## config.mk

```make
export PLATFORM = asap7
export DESIGN_NAME = input_debouncer
export DESIGN_NICKNAME = d
export VERILOG_FILES = /design/src/rtl/input_debouncer.sv
export SDC_FILE = /design/constraint.sdc
export NUM_CORES = 1
export LEC_CHECK = 0
export BUFFER_PORTS_ARGS = -buffer_cell BUFx2_ASAP7_75t_R
export CORE_AREA = 1 1 5.1 5.3
export CORNER = BC
export CTS_CLUSTER_DIAMETER = 10
export DETAILED_ROUTE_END_ITERATION = 7
export DIE_AREA = 0 0 6.1 6.3
export SLEW_MARGIN = 20
export SYNTH_ARGS = -nofsm -noshare
export SYNTH_HDL_FRONTEND = slang
export SYNTH_SLANG_ARGS = --single-unit
```

## constraint.sdc

```tcl
# times in ps, capacitances in fF
create_clock -name clk -period 140 [get_ports clk]
set_input_delay 28 -clock clk [delete_from_list [all_inputs] [get_ports clk]]
set_output_delay 28 -clock clk [all_outputs]
set_load 3 [all_outputs]
```

## src/rtl/input_debouncer.sv

```systemverilog
// W-channel switch/button debouncer: per-channel synchroniser followed by a
// tick-sampled stability counter, with registered level and rise/fall strobes.
module input_debouncer #(
   parameter int unsigned W           = 1,
   parameter int unsigned STABLE      = 4,
   parameter int unsigned SYNC_STAGES = 2,
   parameter logic        RST_VAL     = 1'b0
) (
   input  logic         clk,
   input  logic         rst,
   input  logic         tick,
   input  logic [W-1:0] raw,
   output logic [W-1:0] state,
   output logic [W-1:0] rise,
   output logic [W-1:0] fall
);

   localparam int unsigned   CW       = $clog2(STABLE + 1);
   localparam logic [CW-1:0] CNT_ZERO = {CW{1'b0}};
   localparam logic [CW-1:0] CNT_ONE  = CW'(1);
   localparam logic [CW-1:0] CNT_LAST = CW'(STABLE - 1);

   typedef enum logic {
      IDLE = 1'b0,
      PEND = 1'b1
   } fsm_t;

   genvar k;
   generate
      for (k = 0; k < W; k++) begin : g_ch
         logic [SYNC_STAGES-1:0] sync_r;
         logic                   s_s;
         fsm_t                   fsm_r;
         fsm_t                   fsm_nx_s;
         logic [CW-1:0]          cnt_r;
         logic [CW-1:0]          cnt_nx_s;
         logic                   state_r;
         logic                   state_nx_s;
         logic                   rise_r;
         logic                   rise_nx_s;
         logic                   fall_r;
         logic                   fall_nx_s;

         // synchroniser shift chain, clocked every cycle regardless of tick
         always_ff @(posedge clk) begin
            if (rst) begin
               sync_r <= {SYNC_STAGES{RST_VAL}};
            end else begin
               sync_r <= {sync_r[SYNC_STAGES-2:0], raw[k]};
            end
         end

         assign s_s = sync_r[SYNC_STAGES-1];

         // next-state logic; only a tick may advance the counter or the level
         always_comb begin
            fsm_nx_s   = fsm_r;
            cnt_nx_s   = cnt_r;
            state_nx_s = state_r;
            rise_nx_s  = 1'b0;
            fall_nx_s  = 1'b0;
            if (tick) begin
               case (fsm_r)
                  IDLE: begin
                     if (s_s != state_r) begin
                        if (cnt_r == CNT_LAST) begin
                           // STABLE=1: accept on the first disagreeing tick
                           state_nx_s = s_s;
                           rise_nx_s  = s_s;
                           fall_nx_s  = ~s_s;
                           cnt_nx_s   = CNT_ZERO;
                           fsm_nx_s   = IDLE;
                        end else begin
                           cnt_nx_s = cnt_r + CNT_ONE;
                           fsm_nx_s = PEND;
                        end
                     end else begin
                        cnt_nx_s = CNT_ZERO;
                        fsm_nx_s = IDLE;
                     end
                  end
                  PEND: begin
                     if (s_s == state_r) begin
                        cnt_nx_s = CNT_ZERO;
                        fsm_nx_s = IDLE;
                     end else if (cnt_r == CNT_LAST) begin
                        state_nx_s = s_s;
                        rise_nx_s  = s_s;
                        fall_nx_s  = ~s_s;
                        cnt_nx_s   = CNT_ZERO;
                        fsm_nx_s   = IDLE;
                     end else begin
                        cnt_nx_s = cnt_r + CNT_ONE;
                        fsm_nx_s = PEND;
                     end
                  end
                  default: begin
                     cnt_nx_s = CNT_ZERO;
                     fsm_nx_s = IDLE;
                  end
               endcase
            end else begin
               rise_nx_s = 1'b0;
               fall_nx_s = 1'b0;
            end
         end

         // channel FSM, counter, debounced level and strobe registers
         always_ff @(posedge clk) begin
            if (rst) begin
               fsm_r   <= IDLE;
               cnt_r   <= CNT_ZERO;
               state_r <= RST_VAL;
               rise_r  <= 1'b0;
               fall_r  <= 1'b0;
            end else begin
               fsm_r   <= fsm_nx_s;
               cnt_r   <= cnt_nx_s;
               state_r <= state_nx_s;
               rise_r  <= rise_nx_s;
               fall_r  <= fall_nx_s;
            end
         end

         assign state[k] = state_r;
         assign rise[k]  = rise_r;
         assign fall[k]  = fall_r;
      end
   endgenerate

endmodule

```

==> results of run 1 <==
==> power by group <==
part	total (W)	switching (W)	leakage, nW	internal, W
clock	0.0000563	0.0000277	0.130	0.0000287
combinational	0.0000106	0.00000508	1.79	0.00000551
sequential	0.0000890	0.00000131	1.31	0.0000877
total	0.000156	0.0000341	3.23	0.000122
==> cell type report <==
class                   count  area (um^2)
fillers                    85         10.2
inverters                   7        0.306
multi-input cells          18         1.98
repair buffers              6        0.437
flip-flops and latches      8         2.33
well taps                  30        0.875
clock buffers               3        0.219
==> registers in the layout, summed over array words and instances, names as in the netlist <==
name / flops
rise: 1
g_ch.cnt_r: 3
state: 1
g_ch.sync_r: 2
fall: 1
==> routing by layer <==
layer / track usage, % / routed length [um]
M2: 3.39 / 21
M3: 4.15 / 26
M4: 3.21 / 8
M5: 0.871 / 1
M6: 0 / 0
M7: 0 / 0
==> worst max-delay path: stages (launching register included) <==
cell and delay (ps):
DFFHQNx1 43, INVx1 15, BUFx2 19
==> metrics by stage <==
| step | utilization (%) | total power, W | setup WS (ps) | hold WS (ps) |
|---|---|---|---|---|
| CTS | 37.5 | 0.000157 | 6.09 | 11.8 |
| global route | 37.5 | 0.000160 | 3.04 | 11.2 |
| detailed placement | 36.2 | 0.000102 | 14.8 | 33.3 |
| finish | 37.5 | 0.000156 | 7.00 | 11.9 |
| global placement | 36.2 | 0.000102 | 15.3 | 33.2 |
| floorplan | - | 0.0000983 | 18.0 | 23.2 |
==> kinds of logic after synthesis <==
logic type / synth area share (%)
AND/OR/NAND/NOR: 27.8
flip-flops: 50.5
buffers and inverters: 6.62
AO/OA/AOI/OAI: 11.7
XOR/XNOR: 3.47
==> worst max-delay path by stage <==
stage | cells after the start | endpoint
after floorplan | 3 | fall$_SDFF_PP0_
after global placement | 3 | fall$_SDFF_PP0_
after global routing | 2 | state
after CTS | 2 | state
final | 2 | state
after detailed placement | 3 | fall$_SDFF_PP0_
==> cells in the final DEF, fill, tap and decap left out <==
cell type,instances
AND2x2,1
AND3x1,1
AND4x2,2
BUFx2,9
DFFHQNx1,8
INVx1,7
NAND2x1,1
NOR2x1,4
NOR2x2,1
OA211x2,1
OA21x2,2
OA31x2,1
OR2x2,2
OR5x1,1
XNOR2x2,1
==> impl_metrics.csv, run 1 <==
group,metric,value,unit
outcome,outcome,"completed",
setup_path,setup.worst_path.start,"state$_SDFFE_PP0P_",
detailed_routing,initialDrtViolationCount,0,
clocking,ctsResizeCount,0,
global_route,track_usage,2.31,%
clocking,clk_latency,27,ps
placed_design,gp_congestion,0.457,
detailed_routing,drc,0,
global_route,grt_pass1_vias,269,
synthesis,yosysMostFrequentCell,"DFFHQNx1",
min_path,min_to,"g_ch[0].sync_r[1]$_SDFF_PP0_",
setup_path,critPathRequiredTime,112,ps
synthesis,syn_inst,33,
cells_and_area,drive_gt1_share,47.6,%
clocking,post-cts-setup-buffers,0,
clocking,cts_tree,"built",
timing,fin_setup_tns,0,ps
placed_design,io_buffers,6,
setup_path,r2r_start,"g_ch[0].cnt_r[0]$_SDFFE_PP0P_",
timing,min_period,133,ps
power,power_leakage,3.23,nW
die,die-area,38.4,um^2
clocking,cts_sinks,8,
power,pwr_density_cell,25400,nW/um^2
synthesis,synthDominantCellAreaShare,50.5,%
timing,rsz0062_at_grt,"false",
clocking,ctsHtreeMaxLevel,1,
synthesis,netlist_top_cells_count,"8 x DFFHQNx1, 7 x INVx1, 4 x NOR2x1",
setup_path,rr_worst_depth,3,
min_path,hold_class,"input pin to flop",
detailed_routing,num_vias,290,
cells_and_area,area_growth,33.1,%
synthesis,yosysTopAreaCell,"DFFHQNx1",
synthesis,synthesis.area,4.62,um^2
synthesis,ys_ff_latch,8,
synthesis,ys_types,14,
synthesis,yosys-top-cells-area,"DFFHQNx1 50%, NOR2x1 7.6%, INVx1 6.6%",
clocking,cts-root-buf,"BUFx2",
timing,fin_worst_skew,1.07,ps
die,core_area,16.4,um^2
synthesis,synthesis.nets,37,
min_path,min_from,"rst",
synthesis,syn_avg_cell_area,0.140,um^2
synthesis,synth_ff_type,"DFFHQNx1",
timing,maxSlewHeadroom,87.1,%
die,num_rows,15,
global_route,grt_max_degree,6,
power,ir_drop,5.84,mV
placed_design,dpl_cell_area,5.93,um^2
timing,max_freq,7520,MHz
detailed_routing,firstDrtPassIters,1,
die,die_h,6.30,um
setup_path,arrival,105,ps
synthesis,synth.yosys.seq_area_share,50.5,%
setup_path,path_class,"flop to output port",
detailed_routing,ant_nets,0,
clocking,numCtsBuffers,3,
placed_design,place_inst,69,
placed_design,dp_hpwl,48.1,um
clocking,hold_buffers,0,
cells_and_area,final_nets,48,
timing,tightestPinTransition,41.2,ps
die,ioPinCount,7,
die,die_w,6.10,um
setup_path,critPathCaptureType,"output port",
detailed_routing,wl_per_cell,0.792,um
cells_and_area,antenna_cells,0,
synthesis,synthArstFlopShare,0,%
setup_path,r2r-end,"rise$_SDFF_PP0_",
clocking,clockBufferDepth,2,
clocking,path_clk_slew,11,ps
timing,slew_violations,0,
detailed_routing,wl,57,um
setup_path,crit_path_start_kind,"flop",
timing,layout_worst_path_cycle_share,95.0,%
timing,finalHoldViolCount,0,
setup_path,path_max_fanout,3,
setup_path,reg2reg_slack,19,ps
die,start_util,28.2,%
synthesis,synth_warnings,1,
global_route,grt_overflow_total,0,
global_route,grt_pass1_wl,101,um
cells_and_area,final_area,6.15,um^2
timing,setup_violations,0,
min_path,hold_depth,2,
detailed_routing,viasPerCell,4.03,
flow_run,cap_violations,0,
cells_and_area,instances_no_fill,72,
Power figures use the tool's default switching activity.
==> run 2, diff against run 1 <==
--- a/config.mk
+++ b/config.mk
@@ -8,6 +8,7 @@
 export BUFFER_PORTS_ARGS = -buffer_cell BUFx2_ASAP7_75t_R
 export CORE_AREA = 1 1 5.1 5.3
 export CORNER = BC
+export CTS_BUF_LIST = BUFx8_ASAP7_75t_R
 export CTS_CLUSTER_DIAMETER = 10
 export DETAILED_ROUTE_END_ITERATION = 7
 export DIE_AREA = 0 0 6.1 6.3
==> impl_metrics.csv, run 2 (same netlist as run 1, synthesis figures left out) <==
group,metric,value,unit
cells_and_area,n_fill_cell,86,
timing,slew_violations,0,
cells_and_area,final_common_cell,"DFFHQNx1",
timing,tightestPinTransition,41.3,ps
timing,finalHoldViolCount,0,
clocking,cts_tree,"built",
cells_and_area,antenna_cells,0,
die,die-area,38.4,um^2
detailed_routing,firstDrtPassIters,2,
power,ir_drop,7.85,mV
clocking,post-cts-setup-buffers,0,
placed_design,io_buffers,6,
die,core_area,16.4,um^2
clocking,ctsResizeCount,0,
cells_and_area,regArea,2.33,um^2
cells_and_area,multi_input_area,1.98,um^2
clocking,clk_latency,31,ps
timing,max_freq,7330,MHz
global_route,grt_overflow_total,0,
global_route,grt_pass1_vias,268,
clocking,numCtsBuffers,3,
detailed_routing,wl_per_cell,0.806,um
timing,min_period,136,ps
detailed_routing,initialDrtViolationCount,1,
timing,rsz0062_at_grt,"false",
clocking,cts_sinks,8,
cells_and_area,instances_no_fill,72,
flow_run,cap_violations,0,
timing,fin_worst_skew,0.500,ps
cells_and_area,area_growth,39.7,%
placed_design,dp_hpwl,48.1,um
outcome,outcome,"completed",
cells_and_area,top_register,"g_ch.cnt_r",
global_route,track_usage,2.31,%
clocking,clockBufferDepth,2,
detailed_routing,num_vias,280,
timing,maxSlewHeadroom,87.1,%
die,die_w,6.10,um
clocking,path_clk_slew,7,ps
detailed_routing,ant_nets,0,
power,power_leakage,3.56,nW
die,num_rows,15,
setup_path,critPathCaptureType,"output port",
global_route,grt_pass1_wl,100,um
timing,fin_setup_tns,0,ps
cells_and_area,final_cell_mix,"8 x DFFHQNx1, 7 x INVx1, 6 x BUFx2",
placed_design,place_inst,69,
cells_and_area,largestRegisters,"g_ch.cnt_r (3), g_ch.sync_r (2)",
setup_path,crit_path_start_kind,"flop",
die,die_h,6.30,um
power,pwr_density_cell,35200,nW/um^2
setup_path,critPathRequiredTime,112,ps
cells_and_area,largest_reg_flops,3,
clocking,cts-root-buf,"BUFx8",
placed_design,place_ws,14.8,ps
clocking,ctsHtreeMaxLevel,1,
detailed_routing,drc,0,
setup_path,path_max_fanout,3,
die,ioPinCount,7,
timing,setup_violations,0,
cells_and_area,final_nets,48,
placed_design,gp_congestion,0.457,
detailed_routing,viasPerCell,3.89,
power,total_power,0.000228,W
clocking,hold_buffers,0,
setup_path,arrival,108,ps
timing,layout_setup_ws,3.52,ps
global_route,grt_max_degree,6,
setup_path,path_class,"flop to output port",
die,start_util,28.2,%
timing,layout_worst_path_cycle_share,97.5,%
min_path,hold_class,"input pin to flop",
cells_and_area,drive_gt1_share,47.6,%
detailed_routing,wl,58,um
## run 2: per-layer routing
metal	part of all wire, %	vias to the layer above	wire length [um]	GRT usage [%]
M3	47	12	27	4.15
M6	0	0	0	0
M2	34	137	20	3.39
M7	0	-	0	0
M1	-	124	-	-
M5	3.4	0	2	0.871
M4	12	7	7	3.21
## run 2: stage by stage
stage / hold WS, ps / util [%] / area (um^2)
2_1_floorplan: 23.2 / - / 4.62
3_3_place_gp: 33.2 / 36.2 / 5.93
3_5_place_dp: 33.3 / 36.2 / 5.93
4_1_cts: 8.58 / 39.4 / 6.46
5_1_grt: 8.89 / 39.4 / 6.46
6_report: 8.46 / 39.4 / 6.46
## run 2: final timing paths
path	start	slack, ps	end	cells after the start
setup / recovery	state$_SDFFE_PP0P_	4	state	2
hold / removal	rst	8	g_ch[0].sync_r[1]$_SDFF_PP0_	2
setup reg to reg	g_ch[0].cnt_r[0]$_SDFFE_PP0P_	19	rise$_SDFF_PP0_	3
hold reg to reg	g_ch[0].sync_r[0]$_SDFF_PP0_	33	g_ch[0].sync_r[1]$_SDFF_PP0_	1
## run 2: layout make-up
class                      count  area share, %
inverter                       7           4.74
clock buffer                   3           8.13
timing repair buffer           6           6.77
tap                           30           13.5
multi-input combinational     18           30.7
sequential                     8           36.1
## run 2: worst max-delay path, cell delays in order (launching register included)
cell and delay (ps):
DFFHQNx1 42, INVx1 15, BUFx2 19
## run 2: power by group
part / switching, W / internal (W)
clock network: 0.0000307 / 0.0000965
logic: 0.00000509 / 0.00000551
registers: 0.00000131 / 0.0000884
==> run 3, diff against run 2 <==
--- a/config.mk
+++ b/config.mk
@@ -5,14 +5,16 @@
 export SDC_FILE = /design/constraint.sdc
 export NUM_CORES = 1
 export LEC_CHECK = 0
+export ABC_AREA = 1
 export BUFFER_PORTS_ARGS = -buffer_cell BUFx2_ASAP7_75t_R
 export CORE_AREA = 1 1 5.1 5.3
 export CORNER = BC
 export CTS_BUF_LIST = BUFx8_ASAP7_75t_R
 export CTS_CLUSTER_DIAMETER = 10
+export CTS_CLUSTER_SIZE = 16
 export DETAILED_ROUTE_END_ITERATION = 7
 export DIE_AREA = 0 0 6.1 6.3
-export SLEW_MARGIN = 20
+export SLEW_MARGIN = 10
 export SYNTH_ARGS = -nofsm -noshare
 export SYNTH_HDL_FRONTEND = slang
 export SYNTH_SLANG_ARGS = --single-unit
==> impl_metrics.csv, run 3 <==
group,metric,value,unit
detailed_routing,drt-m2-wl,23,um
placed_design,dp_hpwl,51.3,um
setup_path,cp_num_cells,2,
synthesis,ys_ff_latch,8,
setup_path,crit_path_start_kind,"flop",
placed_design,gp_congestion,0.472,
synthesis,syn_avg_cell_area,0.135,um^2
cells_and_area,final_common_cell,"DFFHQNx1",
synthesis,yosys-top-cells-area,"DFFHQNx1 45%, NOR2x1 8.5%, NOR3x1 6.3%",
setup_path,critPathCaptureType,"output port",
cells_and_area,final_cell_mix,"8 x DFFHQNx1, 7 x INVx1, 6 x BUFx2",
setup_path,slowest_stage,"DFFHQNx1",
global_route,track_usage,2.65,%
cells_and_area,largestRegisters,"g_ch.cnt_r (3), g_ch.sync_r (2)",
clocking,ctsHtreeMaxLevel,1,
timing,fin_setup_tns,0,ps
die,num_rows,15,
detailed_routing,wl_m3,26,um
synthesis,synthesis.area,5.13,um^2
synthesis,synth_warnings,1,
global_route,grt_overflow_total,0,
power,power_leakage,3.80,nW
die,start_util,31.3,%
cells_and_area,fin_util,42.5,%
timing,maxSlewHeadroom,90.2,%
timing,max_freq,7880,MHz
synthesis,synthArstFlopShare,0,%
cells_and_area,multi_input_area,2.35,um^2
setup_path,crit_chain,"INVx1 -> BUFx2",
clocking,cts_tree,"built",
cells_and_area,final_nets,53,
cells_and_area,area_growth,35.8,%
synthesis,netlist_top_cells_count,"8 x DFFHQNx1, 7 x INVx1, 5 x NOR2x1, 3 x AND2x2",
global_route,grt_max_degree,6,
placed_design,io_buffers,6,
detailed_routing,drc,0,
detailed_routing,wl,62,um
detailed_routing,wl_m4,8,um
die,core_area,16.4,um^2
synthesis,yosysMostFrequentCell,"DFFHQNx1",
clocking,path_clk_slew,8,ps
timing,setup_violations,0,
setup_path,r2r-end,"g_ch[0].cnt_r[1]$_SDFFE_PP0P_",
global_route,grt_pass1_vias,314,
synthesis,syn_inst,38,
timing,layout_setup_ws,13.0,ps
cells_and_area,top_register,"g_ch.cnt_r",
die,die-area,38.4,um^2
die,die_w,6.10,um
synthesis,ys_types,17,
power,ir_drop,5.27,mV
clocking,cts-root-buf,"BUFx8",
cells_and_area,n_fill_cell,94,
clocking,cts_sinks,8,
min_path,min_from,"tick",
timing,finalHoldViolCount,0,
synthesis,yosysTopAreaCell,"DFFHQNx1",
clocking,hold_buffers,0,
synthesis,synth.yosys.seq_area_share,45.5,%
setup_path,critical_path_buf_inv_count,2,
timing,tightestPinTransition,31.5,ps
setup_path,rr_worst_depth,4,
min_path,hold_depth,2,
setup_path,crit_family,"flip-flops",
cells_and_area,antenna_cells,0,
cells_and_area,final_area,6.97,um^2
detailed_routing,firstDrtPassIters,1,
synthesis,synth_ff_type,"DFFHQNx1",
outcome,outcome,"completed",
clocking,clockBufferDepth,2,
setup_path,arrival,99,ps
setup_path,max_stage_delay,38,ps
min_path,hold_class,"input pin to flop",
min_path,min_to,"g_ch[0].cnt_r[0]$_SDFFE_PP0P_",
timing,rsz0062_at_grt,"false",
clocking,clk_latency,31,ps
timing,fin_worst_skew,0.644,ps
setup_path,critPathRequiredTime,112,ps
timing,holdWs,8.58,ps
placed_design,dpl_cell_area,6.36,um^2
synthesis,synthesis.nets,42,
detailed_routing,num_vias,280,
clocking,numCtsBuffers,3,
die,ioPinCount,7,
detailed_routing,viasPerCell,3.64,
global_route,grt_pass1_wl,111,um
cells_and_area,regArea,2.33,um^2
placed_design,place_ws,31.2,ps
timing,min_period,127,ps
synthesis,synthDominantCellAreaShare,45.5,%
timing,layout_worst_path_cycle_share,90.7,%
setup_path,reg2reg_slack,31,ps
setup_path,r2r_start,"state$_SDFFE_PP0P_",
detailed_routing,initialDrtViolationCount,0,
setup_path,path_max_fanout,2,
detailed_routing,ant_nets,0,
die,die_h,6.30,um
detailed_routing,wl_per_cell,0.805,um
flow_run,cap_violations,0,
cells_and_area,largest_reg_flops,3,
setup_path,path_class,"flop to output port",
cells_and_area,drive_gt1_share,36.2,%
power,pwr_density_cell,33200,nW/um^2
timing,slew_violations,0,
## run 3: logic make-up after synthesis
| logic type | share of synthesized area [%] |
|---|---|
| AOI/OAI and AO/OA | 9.38 |
| xor gates and xnor gates | 3.41 |
| buffers and inverters | 8.81 |
| DFF | 45.5 |
| and+or+nand+nor | 33.0 |
## run 3: worst register-to-register path, stage by stage, from the launching register on
cell and delay [ps]:
DFFHQNx1 38, BUFx3 18, XOR2x1 19, AOI21x1 14, NOR3x1 10
## run 3: timing repair
item,in CTS,in global routing
endpoints found under the setup margin,1,0
hold endpoints to repair,0,0
gates resized for setup,0,0
setup buffers,1,0
## run 3: routing by layer
layer | up-vias | track usage (%) | share of wire [%]
M7 | - | 0 | 0
M6 | 0 | 0 | 0
M5 | 0 | 2.61 | 4.8
M4 | 6 | 2.64 | 13
M3 | 10 | 3.99 | 42
M2 | 133 | 4.30 | 37
M1 | 131 | - | -
## run 3: report_power, final
part           total (W)  internal, W  switching [W]
logic          0.0000122   0.00000468     0.00000747
registers      0.0000902    0.0000887     0.00000153
clock network   0.000129    0.0000965      0.0000325
total           0.000231     0.000190      0.0000415
## run 3: worst max path at each step
stage	start	to	slack [ps]
6_report	state$_SDFFE_PP0P_	state	13
5_1_grt	state$_SDFFE_PP0P_	state	10
4_1_cts	state$_SDFFE_PP0P_	state	13
3_5_place_dp	state$_SDFFE_PP0P_	g_ch[0].cnt_r[2]$_SDFFE_PP0P_	31
3_3_place_gp	g_ch[0].cnt_r[0]$_SDFFE_PP0P_	state$_SDFFE_PP0P_	32
2_1_floorplan	state$_SDFFE_PP0P_	rise$_SDFF_PP0_	30
## run 3: stage by stage
step	cells	power (W)
6_report	77	0.000231
5_1_grt	77	0.000238
4_1_cts	77	0.000233
3_5_place_dp	73	0.000104
3_3_place_gp	73	0.000104
2_1_floorplan	38	0.000102
## run 3: layout make-up
cell class	count	area share (%)
well taps	30	12.6
flip-flops and latches	8	33.5
repair buffers	7	7.53
inverters	8	5.23
multi-input cells	21	33.7
clock buffers	3	7.53
